<file path="config.mk">
export PLATFORM = ihp-sg13g2
export DESIGN_NAME = mem_arbiter_flat
export DESIGN_NICKNAME = d
export VERILOG_FILES = /design/src/rtl/mem_arbiter_if.sv /design/src/rtl/mem_arbiter.sv /design/src/flat_wrapper.sv
export SDC_FILE = /design/constraint.sdc
export NUM_CORES = 1
export LEC_CHECK = 0
export ABC_AREA = 0
export CORE_ASPECT_RATIO = 1.4
export CORE_MARGIN = 22
export CORE_UTILIZATION = 44
export DETAILED_ROUTE_END_ITERATION = 8
export DONT_BUFFER_PORTS = 1
export PLACE_DENSITY = 0.7
export RECOVER_POWER = 25
export SETUP_SLACK_MARGIN = 0.05
export SLEW_MARGIN = 0
export SYNTH_ARGS = -nofsm -noshare
export SYNTH_HDL_FRONTEND = slang
export SYNTH_SLANG_ARGS = --single-unit
</file>
<file path="constraint.sdc">
create_clock -name clk -period 1.2 [get_ports clk]
set_clock_uncertainty 0.1 [all_clocks]
set_input_delay 0.06 -clock clk [delete_from_list [all_inputs] [get_ports clk]]
set_output_delay 0.06 -clock clk [all_outputs]
set_load 0.02 [all_outputs]
</file>
<file path="src/rtl/mem_arbiter_if.sv">
// Interface bundling the three requester handshakes, the shared read-data
// return and the single-port memory macro connection of mem_arbiter.
// slave  : arbiter side (consumes requests and memory read data).
// master : requester/memory side (drives requests and memory read data).
interface mem_arbiter_if #(
   parameter int ADDR_W = 8,
   parameter int DATA_W = 16
);
   logic              ldr_req;
   logic              ldr_we;
   logic [ADDR_W-1:0] ldr_addr;
   logic [DATA_W-1:0] ldr_wdata;
   logic              ldr_gnt;
   logic              ldr_done;

   logic              dat_req;
   logic              dat_we;
   logic [ADDR_W-1:0] dat_addr;
   logic [DATA_W-1:0] dat_wdata;
   logic              dat_gnt;
   logic              dat_done;

   logic              fet_req;
   logic [ADDR_W-1:0] fet_addr;
   logic              fet_gnt;
   logic              fet_done;

   logic [DATA_W-1:0] rdata;
   logic              busy;

   logic              mem_en;
   logic              mem_we;
   logic [ADDR_W-1:0] mem_addr;
   logic [DATA_W-1:0] mem_wdata;
   logic [DATA_W-1:0] mem_rdata;

   modport slave (
      input  ldr_req, ldr_we, ldr_addr, ldr_wdata,
      output ldr_gnt, ldr_done,
      input  dat_req, dat_we, dat_addr, dat_wdata,
      output dat_gnt, dat_done,
      input  fet_req, fet_addr,
      output fet_gnt, fet_done,
      output rdata, busy,
      output mem_en, mem_we, mem_addr, mem_wdata,
      input  mem_rdata
   );

   modport master (
      output ldr_req, ldr_we, ldr_addr, ldr_wdata,
      input  ldr_gnt, ldr_done,
      output dat_req, dat_we, dat_addr, dat_wdata,
      input  dat_gnt, dat_done,
      output fet_req, fet_addr,
      input  fet_gnt, fet_done,
      input  rdata, busy,
      input  mem_en, mem_we, mem_addr, mem_wdata,
      output mem_rdata
   );
endinterface

</file>
<file path="src/rtl/mem_arbiter.sv">
// Single-port memory arbiter: loader, core data port and instruction fetch
// share one synchronous-read memory, one access in flight at a time.
// Optional macro MEM_ARB_ROUND_ROBIN_EN: alternate dat/fet priority with a
// last-served pointer (loader stays absolute). Default is fixed ldr > dat > fet.
//
// state | meaning
// IDLE  | no access in flight, arbitrate incoming requests
// ISSUE | winner granted, access presented to memory
// RESP  | memory data returned, done pulsed, arbitrate again
module mem_arbiter #(
   parameter int ADDR_W = 8,
   parameter int DATA_W = 16
) (
   input logic          clk,
   input logic          rst,
   mem_arbiter_if.slave bus
);
   typedef enum logic [1:0] {IDLE, ISSUE, RESP} state_t;
   typedef enum logic [1:0] {SRC_NONE, SRC_LDR, SRC_DAT, SRC_FET} src_t;

   state_t            state, state_nxt;
   src_t              src_q, win;
   logic              win_we, we_q;
   logic [ADDR_W-1:0] win_addr, addr_q;
   logic [DATA_W-1:0] win_wdata, wdata_q;
   logic              take;
   logic              dat_first;

`ifdef MEM_ARB_ROUND_ROBIN_EN
   logic last_fet;

   // Remember which core port won last; reset value lets dat go first.
   always_ff @(posedge clk) begin
      if (rst)
         last_fet <= 1'b1;
      else if (take && win == SRC_DAT)
         last_fet <= 1'b0;
      else if (take && win == SRC_FET)
         last_fet <= 1'b1;
   end

   assign dat_first = last_fet;
`else
   assign dat_first = 1'b1;
`endif

   // Pick the winning requester and its access attributes.
   always_comb begin
      win       = SRC_NONE;
      win_we    = 1'b0;
      win_addr  = '0;
      win_wdata = '0;
      if (bus.ldr_req) begin
         win       = SRC_LDR;
         win_we    = bus.ldr_we;
         win_addr  = bus.ldr_addr;
         win_wdata = bus.ldr_wdata;
      end else if (bus.dat_req && (dat_first || !bus.fet_req)) begin
         win       = SRC_DAT;
         win_we    = bus.dat_we;
         win_addr  = bus.dat_addr;
         win_wdata = bus.dat_wdata;
      end else if (bus.fet_req) begin
         win       = SRC_FET;
         win_addr  = bus.fet_addr;
      end
   end

   assign take = (state == IDLE || state == RESP) && (win != SRC_NONE);

   // State register and latch of the accepted access.
   always_ff @(posedge clk) begin
      if (rst) begin
         state   <= IDLE;
         src_q   <= SRC_NONE;
         we_q    <= 1'b0;
         addr_q  <= '0;
         wdata_q <= '0;
      end else begin
         state <= state_nxt;
         if (take) begin
            src_q   <= win;
            we_q    <= win_we;
            addr_q  <= win_addr;
            wdata_q <= win_wdata;
         end
      end
   end

   // Next-state and state-decoded outputs.
   always_comb begin
      state_nxt     = state;
      bus.ldr_gnt   = 1'b0;
      bus.dat_gnt   = 1'b0;
      bus.fet_gnt   = 1'b0;
      bus.ldr_done  = 1'b0;
      bus.dat_done  = 1'b0;
      bus.fet_done  = 1'b0;
      bus.rdata     = '0;
      bus.mem_en    = 1'b0;
      bus.mem_we    = 1'b0;
      bus.mem_addr  = '0;
      bus.mem_wdata = '0;
      bus.busy      = (state != IDLE);
      case (state)
         IDLE: begin
            if (take) state_nxt = ISSUE;
         end
         ISSUE: begin
            state_nxt     = RESP;
            bus.ldr_gnt   = (src_q == SRC_LDR);
            bus.dat_gnt   = (src_q == SRC_DAT);
            bus.fet_gnt   = (src_q == SRC_FET);
            bus.mem_en    = 1'b1;
            bus.mem_we    = we_q;
            bus.mem_addr  = addr_q;
            bus.mem_wdata = wdata_q;
         end
         RESP: begin
            state_nxt    = take ? ISSUE : IDLE;
            bus.ldr_done = (src_q == SRC_LDR);
            bus.dat_done = (src_q == SRC_DAT);
            bus.fet_done = (src_q == SRC_FET);
            bus.rdata    = bus.mem_rdata;
         end
         default: state_nxt = IDLE;
      endcase
   end
endmodule
</file>
<file path="src/flat_wrapper.sv">
// flat-port wrapper written by rule: the top's interface ports become plain ports
module mem_arbiter_flat 
#(
   parameter int ADDR_W = 8,
   parameter int DATA_W = 16
)
  (clk, rst, bus_ldr_req, bus_ldr_we, bus_ldr_addr, bus_ldr_wdata, bus_ldr_gnt, bus_ldr_done, bus_dat_req, bus_dat_we, bus_dat_addr, bus_dat_wdata, bus_dat_gnt, bus_dat_done, bus_fet_req, bus_fet_addr, bus_fet_gnt, bus_fet_done, bus_rdata, bus_busy, bus_mem_en, bus_mem_we, bus_mem_addr, bus_mem_wdata, bus_mem_rdata);
  mem_arbiter_if #(.ADDR_W(ADDR_W), .DATA_W(DATA_W)) bus_i ();
  input logic clk;
  input logic rst;
  input wire logic [$bits(bus_i.ldr_req)-1:0] bus_ldr_req;
  input wire logic [$bits(bus_i.ldr_we)-1:0] bus_ldr_we;
  input wire logic [$bits(bus_i.ldr_addr)-1:0] bus_ldr_addr;
  input wire logic [$bits(bus_i.ldr_wdata)-1:0] bus_ldr_wdata;
  output wire logic [$bits(bus_i.ldr_gnt)-1:0] bus_ldr_gnt;
  output wire logic [$bits(bus_i.ldr_done)-1:0] bus_ldr_done;
  input wire logic [$bits(bus_i.dat_req)-1:0] bus_dat_req;
  input wire logic [$bits(bus_i.dat_we)-1:0] bus_dat_we;
  input wire logic [$bits(bus_i.dat_addr)-1:0] bus_dat_addr;
  input wire logic [$bits(bus_i.dat_wdata)-1:0] bus_dat_wdata;
  output wire logic [$bits(bus_i.dat_gnt)-1:0] bus_dat_gnt;
  output wire logic [$bits(bus_i.dat_done)-1:0] bus_dat_done;
  input wire logic [$bits(bus_i.fet_req)-1:0] bus_fet_req;
  input wire logic [$bits(bus_i.fet_addr)-1:0] bus_fet_addr;
  output wire logic [$bits(bus_i.fet_gnt)-1:0] bus_fet_gnt;
  output wire logic [$bits(bus_i.fet_done)-1:0] bus_fet_done;
  output wire logic [$bits(bus_i.rdata)-1:0] bus_rdata;
  output wire logic [$bits(bus_i.busy)-1:0] bus_busy;
  output wire logic [$bits(bus_i.mem_en)-1:0] bus_mem_en;
  output wire logic [$bits(bus_i.mem_we)-1:0] bus_mem_we;
  output wire logic [$bits(bus_i.mem_addr)-1:0] bus_mem_addr;
  output wire logic [$bits(bus_i.mem_wdata)-1:0] bus_mem_wdata;
  input wire logic [$bits(bus_i.mem_rdata)-1:0] bus_mem_rdata;
  assign bus_i.ldr_req = bus_ldr_req;
  assign bus_i.ldr_we = bus_ldr_we;
  assign bus_i.ldr_addr = bus_ldr_addr;
  assign bus_i.ldr_wdata = bus_ldr_wdata;
  assign bus_ldr_gnt = bus_i.ldr_gnt;
  assign bus_ldr_done = bus_i.ldr_done;
  assign bus_i.dat_req = bus_dat_req;
  assign bus_i.dat_we = bus_dat_we;
  assign bus_i.dat_addr = bus_dat_addr;
  assign bus_i.dat_wdata = bus_dat_wdata;
  assign bus_dat_gnt = bus_i.dat_gnt;
  assign bus_dat_done = bus_i.dat_done;
  assign bus_i.fet_req = bus_fet_req;
  assign bus_i.fet_addr = bus_fet_addr;
  assign bus_fet_gnt = bus_i.fet_gnt;
  assign bus_fet_done = bus_i.fet_done;
  assign bus_rdata = bus_i.rdata;
  assign bus_busy = bus_i.busy;
  assign bus_mem_en = bus_i.mem_en;
  assign bus_mem_we = bus_i.mem_we;
  assign bus_mem_addr = bus_i.mem_addr;
  assign bus_mem_wdata = bus_i.mem_wdata;
  assign bus_i.mem_rdata = bus_mem_rdata;
  mem_arbiter #(.ADDR_W(ADDR_W), .DATA_W(DATA_W)) u_core (.clk(clk), .rst(rst), .bus(bus_i));
endmodule
</file>
==> results of run 1 <==
sequential cells by signal, indices dropped and copies added (netlist names):
register / cells
u_core.state: 2
u_core.src_q: 2
u_core.we_q: 1
u_core.addr_q: 8
u_core.wdata_q: 16
power breakdown:
| part | switching (mW) | internal [mW] |
|---|---|---|
| Combinational | 0.223 | 0.273 |
| Sequential | 0.0293 | 1.41 |
| Clock | 0.245 | 0.281 |
| Total | 0.497 | 1.96 |
synthesized netlist by cell type, types with 3 or more instances:
library cell | number | share of area, %
a21oi_1 | 23 | 5.5
a221oi_1 | 4 | 1.5
and2_1 | 49 | 12
and4_1 | 17 | 6.5
buf_1 | 12 | 2.3
buf_2 | 9 | 2.1
buf_4 | 3 | 1.1
dfrbpq_1 | 29 | 37
inv_1 | 4 | 0.57
nand2_1 | 20 | 3.8
nand2b_1 | 9 | 2.1
nand3_1 | 8 | 1.9
nand3b_1 | 23 | 7.7
nor2_1 | 7 | 1.3
nor2b_1 | 3 | 0.71
nor3_1 | 20 | 4.8
o21ai_1 | 17 | 4.0
stage by stage:
stage	setup WS (ps)	instances	area, um^2	utilization (%)	hold slack, ps
after floorplan	289	295	4020	-	116
after global placement	209	292	3900	47.2	35.5
after detailed placement	158	292	3900	47.2	39.2
after CTS	53.2	373	5200	62.8	1.08
after global routing	27.5	381	5340	64.5	-1.24
final	108	381	5340	64.5	-6.05
cell type report:
cell class,count,share of cell area [%]
multi-input cells,205,38.9
repair buffers,101,27.1
flip-flops and latches,29,26.6
tie cells,29,3.94
clock buffers,9,2.45
inverters,5,0.645
clock inverters,3,0.306
what timing repair did:
| action | 4_1_cts | 5_1_grt |
|---|---|---|
| gates resized for setup | 13 | 29 |
| pin swaps | 0 | 1 |
| hold buffers | 69 | 0 |
| setup buffers | 0 | 1 |
| setup endpoints to repair | 31 | 38 |
| endpoints found under the hold margin | 29 | 0 |
how the worst max path moves through the flow:
stage | startpoint | end | slack [ps] | cells past startpoint
finish | bus_dat_req | u_core.addr_q[0]$_SDFFE_PP0P_ | 110 | 6
global route | u_core.state[0]$_SDFFE_PP0P_ | u_core.wdata_q[6]$_SDFFE_PP0P_ | 30 | 5
CTS | u_core.state[0]$_SDFFE_PP0P_ | bus_mem_wdata[10] | 50 | 4
detailed placement | u_core.state[0]$_SDFFE_PP0P_ | u_core.wdata_q[13]$_SDFFE_PP0P_ | 160 | 5
global placement | u_core.state[0]$_SDFFE_PP0P_ | bus_mem_wdata[5] | 210 | 4
floorplan | u_core.state[0]$_SDFFE_PP0P_ | bus_mem_wdata[10] | 290 | 5
worst reg2reg max path, stage delays in order (launching register included):
cell	delay, ps
dfrbpq_2	240
nand2b_2	80
buf_1	120
nor2_1	60
dlygate4sd3_1	370
metal layers:
metal / global-route usage (%) / wire length, um
Metal3: 12.7 / 5170
Metal2: 21.9 / 6110
Metal5: 0 / 0
Metal4: 0.200 / 535
cells by family (layout without fill, tap and decap cells):
kind of cell	after synthesis	count (layout)	synth area share, %
DFF	29	29	37.3
buffers and inverters	32	118	9.32
AOI/OAI and AO/OA	45	45	11.3
other	1	29	0.190
and+or+nand+nor	160	160	41.9
==> out/qor.txt, run 1 <==
Placer Congestion - 0.659
DRC viols - 0
Most common cell after layout, fill and taps aside - dlygate4sd3_1
GRT Resource Usage Total - 8.40%
WP data required - 1190 ps
Fin crit period - 1090 ps
Yosys cell types - 26
Slowest CP cell - dlygate4sd3_1
Starting Density - 46.1%
Startpoint types - input pin
Period Utilization, post-route - 91.0%
Max stage delay on crit path - 420 ps
Highest clock rate - 0.916 GHz
Hold Crit Class - input pin to flop
H-tree Lvls - 3
Slew Limit Fails - 0
Tapcells - 0
DIE WIDTH - 123 um
# fillers - 412
Initial antenna violation count - 0
Peak supply drop - 7.46 mV
Io pins - 128
Synth Instances - 267
Synth warn - 1
Worst Path Buf+Inv - 3
Pin count of the biggest net entering global routing - 36
Number of hold violations in the final report - 9
Final setup TNS - 0 ps
# diodes - 0
Chip height - 154 um
Syn Area/Cell - 14.3 um^2
Global route overflow - 0
Unrepaired setup endpoints after global routing - no
IO Port Bufs - 0
DR vias/cell - 6.05
Failing checks - negative hold slack
Critical path class - input pin to flop
Setup violators final - 0
Root Buffer - buf_4
Worst Hold End - u_core.wdata_q[5]$_SDFFE_PP0P_
FF-to-FF End - u_core.state[1]$_SDFFE_PP0P_
Status - finished with violations
Top_reg_cell synth - dfrbpq_1
Worst-path clk slew - 40 ps
Mapped Area - 3810 um^2
R2r setup slk - 120 ps
Worst-margin pin slew - 332 ps
Worst hold stages - 3
Placeable Area - 8280 um^2
Max-fanout violation count - 0
CP Capture Type - flop
WL final - 11800 um
Final net count - 459
Power Density - 461 nW/um^2
Crit-path cells - dlygate4sd3_1 -> buf_1 -> nor4_2 -> buf_8 -> o21ai_1 -> o21ai_1
Die area - 18900 um^2
Headroom to the max-slew limit - 86.8%
Commonest non-fill, non-tap cells in the layout - dlygate4sd3_1 (68), tiehi (29), dfrbpq_1 (28)
Reg2reg start - u_core.state[0]$_SDFFE_PP0P_
DP Wirelength - 7700 um
Design Power - 2.46 mW
Flops & latches, synth - 29
CP delay by family, top - buffers and inverters
Footprint of the multi-input gates - 2080 um^2
Clk Latency, worst-skew pair - 220 ps
Routed Antenna Nets - 0
Via count - 2304
CP max FO - 25
WP data arrival - 1080 ps
First-pass GRT wire length - 17000 um
Iteration-0 DRC Markers - 159
# rows - 28
Synth-to-layout area growth - 40.1%
Max_cap viols - 0
Most common cell on crit path - o21ai_1
CTS tree - built
Seq/Total Area, Yosys - 37.3%
Fraction of layout cells with a size suffix above 1 - 13.1%
Fin Hold WS - -6.05 ps
Hold_sp - bus_ldr_req
CTS buffer count - 9
Vias in the first global route - 2172
DRT Pass-1 Iters - 4
Clock buffer depth - 2
Pleak - 229 nW
Clock net sink count - 29
Routed length per placed instance - 31.0 um
Reg2Reg Depth - 4
Storage cell area - 1420 um^2
No activity file was read; power rests on OpenSTA's default activity.
==> run 2, diff against run 1 <==
--- a/config.mk
+++ b/config.mk
@@ -6,12 +6,11 @@
 export NUM_CORES = 1
 export LEC_CHECK = 0
 export ABC_AREA = 0
-export CORE_ASPECT_RATIO = 1.4
 export CORE_MARGIN = 22
-export CORE_UTILIZATION = 44
+export CORE_UTILIZATION = 36
 export DETAILED_ROUTE_END_ITERATION = 8
 export DONT_BUFFER_PORTS = 1
-export PLACE_DENSITY = 0.7
+export PLACE_DENSITY = 0.61
 export RECOVER_POWER = 25
 export SETUP_SLACK_MARGIN = 0.05
 export SLEW_MARGIN = 0
==> out/qor.txt, run 2 (same netlist as run 1, synthesis figures left out) <==
Clk Latency, worst-skew pair - 220 ps
NetSw - 0.510 mW
Placer Congestion - 0.682
# fillers - 585
Via count - 2399
Iteration-0 DRC Markers - 198
Headroom to the max-slew limit - 82.8%
GRT Metal4 Usage - 0.737%
Synth-to-layout area growth - 44.7%
Routed Antenna Nets - 0
Max stage delay on crit path - 430 ps
Clock Power Share - 21.4%
Comb power frac - 20.8%
Starting Density - 36.4%
Chip height - 147 um
CP delay by family, top - buffers and inverters
DRT Pass-1 Iters - 8
Unrepaired setup endpoints after global routing - yes
Fin crit period - 1120 ps
Final setup TNS - 0 ps
Fin Hold WS - -6.81 ps
Status - finished with violations
DRT Metal2 WL - 6570 um
Setup violators final - 0
Worst Path Buf+Inv - 3
Tapcells - 0
Placeable Area - 10500 um^2
Final Cell Area - 5520 um^2
First-pass GRT wire length - 16700 um
CTS buffer count - 9
DR WL Metal4 - 760 um
Number of flip-flops in the largest register - 16
Switch share - 20.5%
Critical path class - input pin to flop
Hold Crit Class - input pin to flop
Final net count - 470
Most common cell after layout, fill and taps aside - dlygate4sd3_1
DP Wirelength - 7930 um
CP max FO - 25
Reg with most FFs - u_core.wdata_q
R2r setup slk - 80 ps
Routed length per placed instance - 32.3 um
Max_cap viols - 0
DIE WIDTH - 147 um
Highest clock rate - 0.893 GHz
DRC viols - 0
WP data required - 1190 ps
Most common cell on crit path - o21ai_1
Number of hold violations in the final report - 6
Commonest non-fill, non-tap cells in the layout - dlygate4sd3_1 (82), tiehi (29), dfrbpq_1 (28)
Cell Int Power - 1.98 mW
Pleak - 357 nW
Placed cell area - 3870 um^2
Io pins - 128
WL final - 12700 um
WP data arrival - 1110 ps
Startpoint types - input pin
Fraction of layout cells with a size suffix above 1 - 12.8%
Gr busiest metal - Metal2
WL Metal3 - 5260 um
Worst-margin pin slew - 432 ps
Vias in the first global route - 2193
GRT Metal3 Usage - 10.7%
Peak supply drop - 2.70 mV
IO Port Bufs - 0
Clock buffer depth - 2
CTS tree - built
Global route overflow - 0
Die area - 21600 um^2
GRT Resource Usage Total - 7.28%
Crit-path cells - dlygate4sd3_1 -> buf_1 -> nor4_2 -> buf_8 -> o21ai_1 -> o21ai_1
H-tree Lvls - 3
Max-fanout violation count - 1
# diodes - 0
Flop pwr share - 57.7%
Biggest registers after layout - u_core.wdata_q (16), u_core.addr_q (8)
Root Buffer - buf_4
Clock net sink count - 29
DR vias/cell - 6.12
Period Utilization, post-route - 93.4%
Slew Limit Fails - 0
Worst-path clk slew - 40 ps
CP Capture Type - flop
Pin count of the biggest net entering global routing - 39
Slowest CP cell - dlygate4sd3_1
# rows - 27
Metal2 usage - 18.7%
Failing checks - negative hold slack, max-fanout violations
Initial antenna violation count - 0
Power Density - 452 nW/um^2
==> run 2: power by group through the flow <==
stage | sequential, mW | clock, mW | combinational, mW
after floorplan | 1.44 | 0 | 0.296
after global placement | 1.45 | 0 | 0.297
after detailed placement | 1.45 | 0 | 0.300
after CTS | 1.44 | 0.546 | 0.405
after global routing | 1.45 | 0.581 | 0.561
final | 1.44 | 0.534 | 0.520
==> run 2: tightest hold or removal path: cells and delay by family <==
family,cells,cell delay (ps)
AND/OR/NAND/NOR,3,220
==> run 2: final cells by class <==
cell class	instances	area (um^2)	share of cell area [%]
repair buffers	112	1630	29.5
inverters	5	34.5	0.625
clock buffers	9	131	2.37
flip-flops and latches	29	1420	25.8
tie cells	29	210	3.81
multi-input cells	205	2080	37.6
clock inverters	3	16.3	0.296
==> run 2: path summary, 6_finish.rpt <==
check | from | endpoint | cells after the start
worst max-delay path | bus_dat_req | u_core.addr_q[6]$_SDFFE_PP0P_ | 6
worst min-delay path | bus_ldr_req | u_core.wdata_q[15]$_SDFFE_PP0P_ | 3
worst max register to register | u_core.state[0]$_SDFFE_PP0P_ | u_core.addr_q[7]$_SDFFE_PP0P_ | 5
worst min register to register | u_core.wdata_q[13]$_SDFFE_PP0P_ | u_core.wdata_q[13]$_SDFFE_PP0P_ | 2
==> run 2: what timing repair did <==
| action | CTS | global route |
|---|---|---|
| hold buffers | 45 | 37 |
| endpoints found under the setup margin | 25 | 44 |
| gates resized for setup | 18 | 20 |
| setup buffers | 0 | 4 |
| endpoints found under the hold margin | 28 | 19 |
| pin swaps | 0 | 1 |
==> run 2: per-layer routing <==
metal   vias up  share of wire [%]
Metal1     1162                  -
Metal5        -               0.52
Metal4        8                6.0
Metal2     1115                 52
Metal3      114                 42
==> run 2: metrics by stage <==
stage / worst slack [ps] / power, mW / cells / util, % / hold WS [ps]
2_1_floorplan: 289 / 1.74 / 295 / - / 116
3_3_place_gp: 178 / 1.75 / 290 / 36.9 / 30.7
3_5_place_dp: 128 / 1.75 / 290 / 36.9 / 30.0
4_1_cts: 21.8 / 2.39 / 347 / 45.6 / -212
5_1_grt: 13.3 / 2.59 / 392 / 52.6 / 0.498
6_report: 79.7 / 2.49 / 392 / 52.6 / -6.81
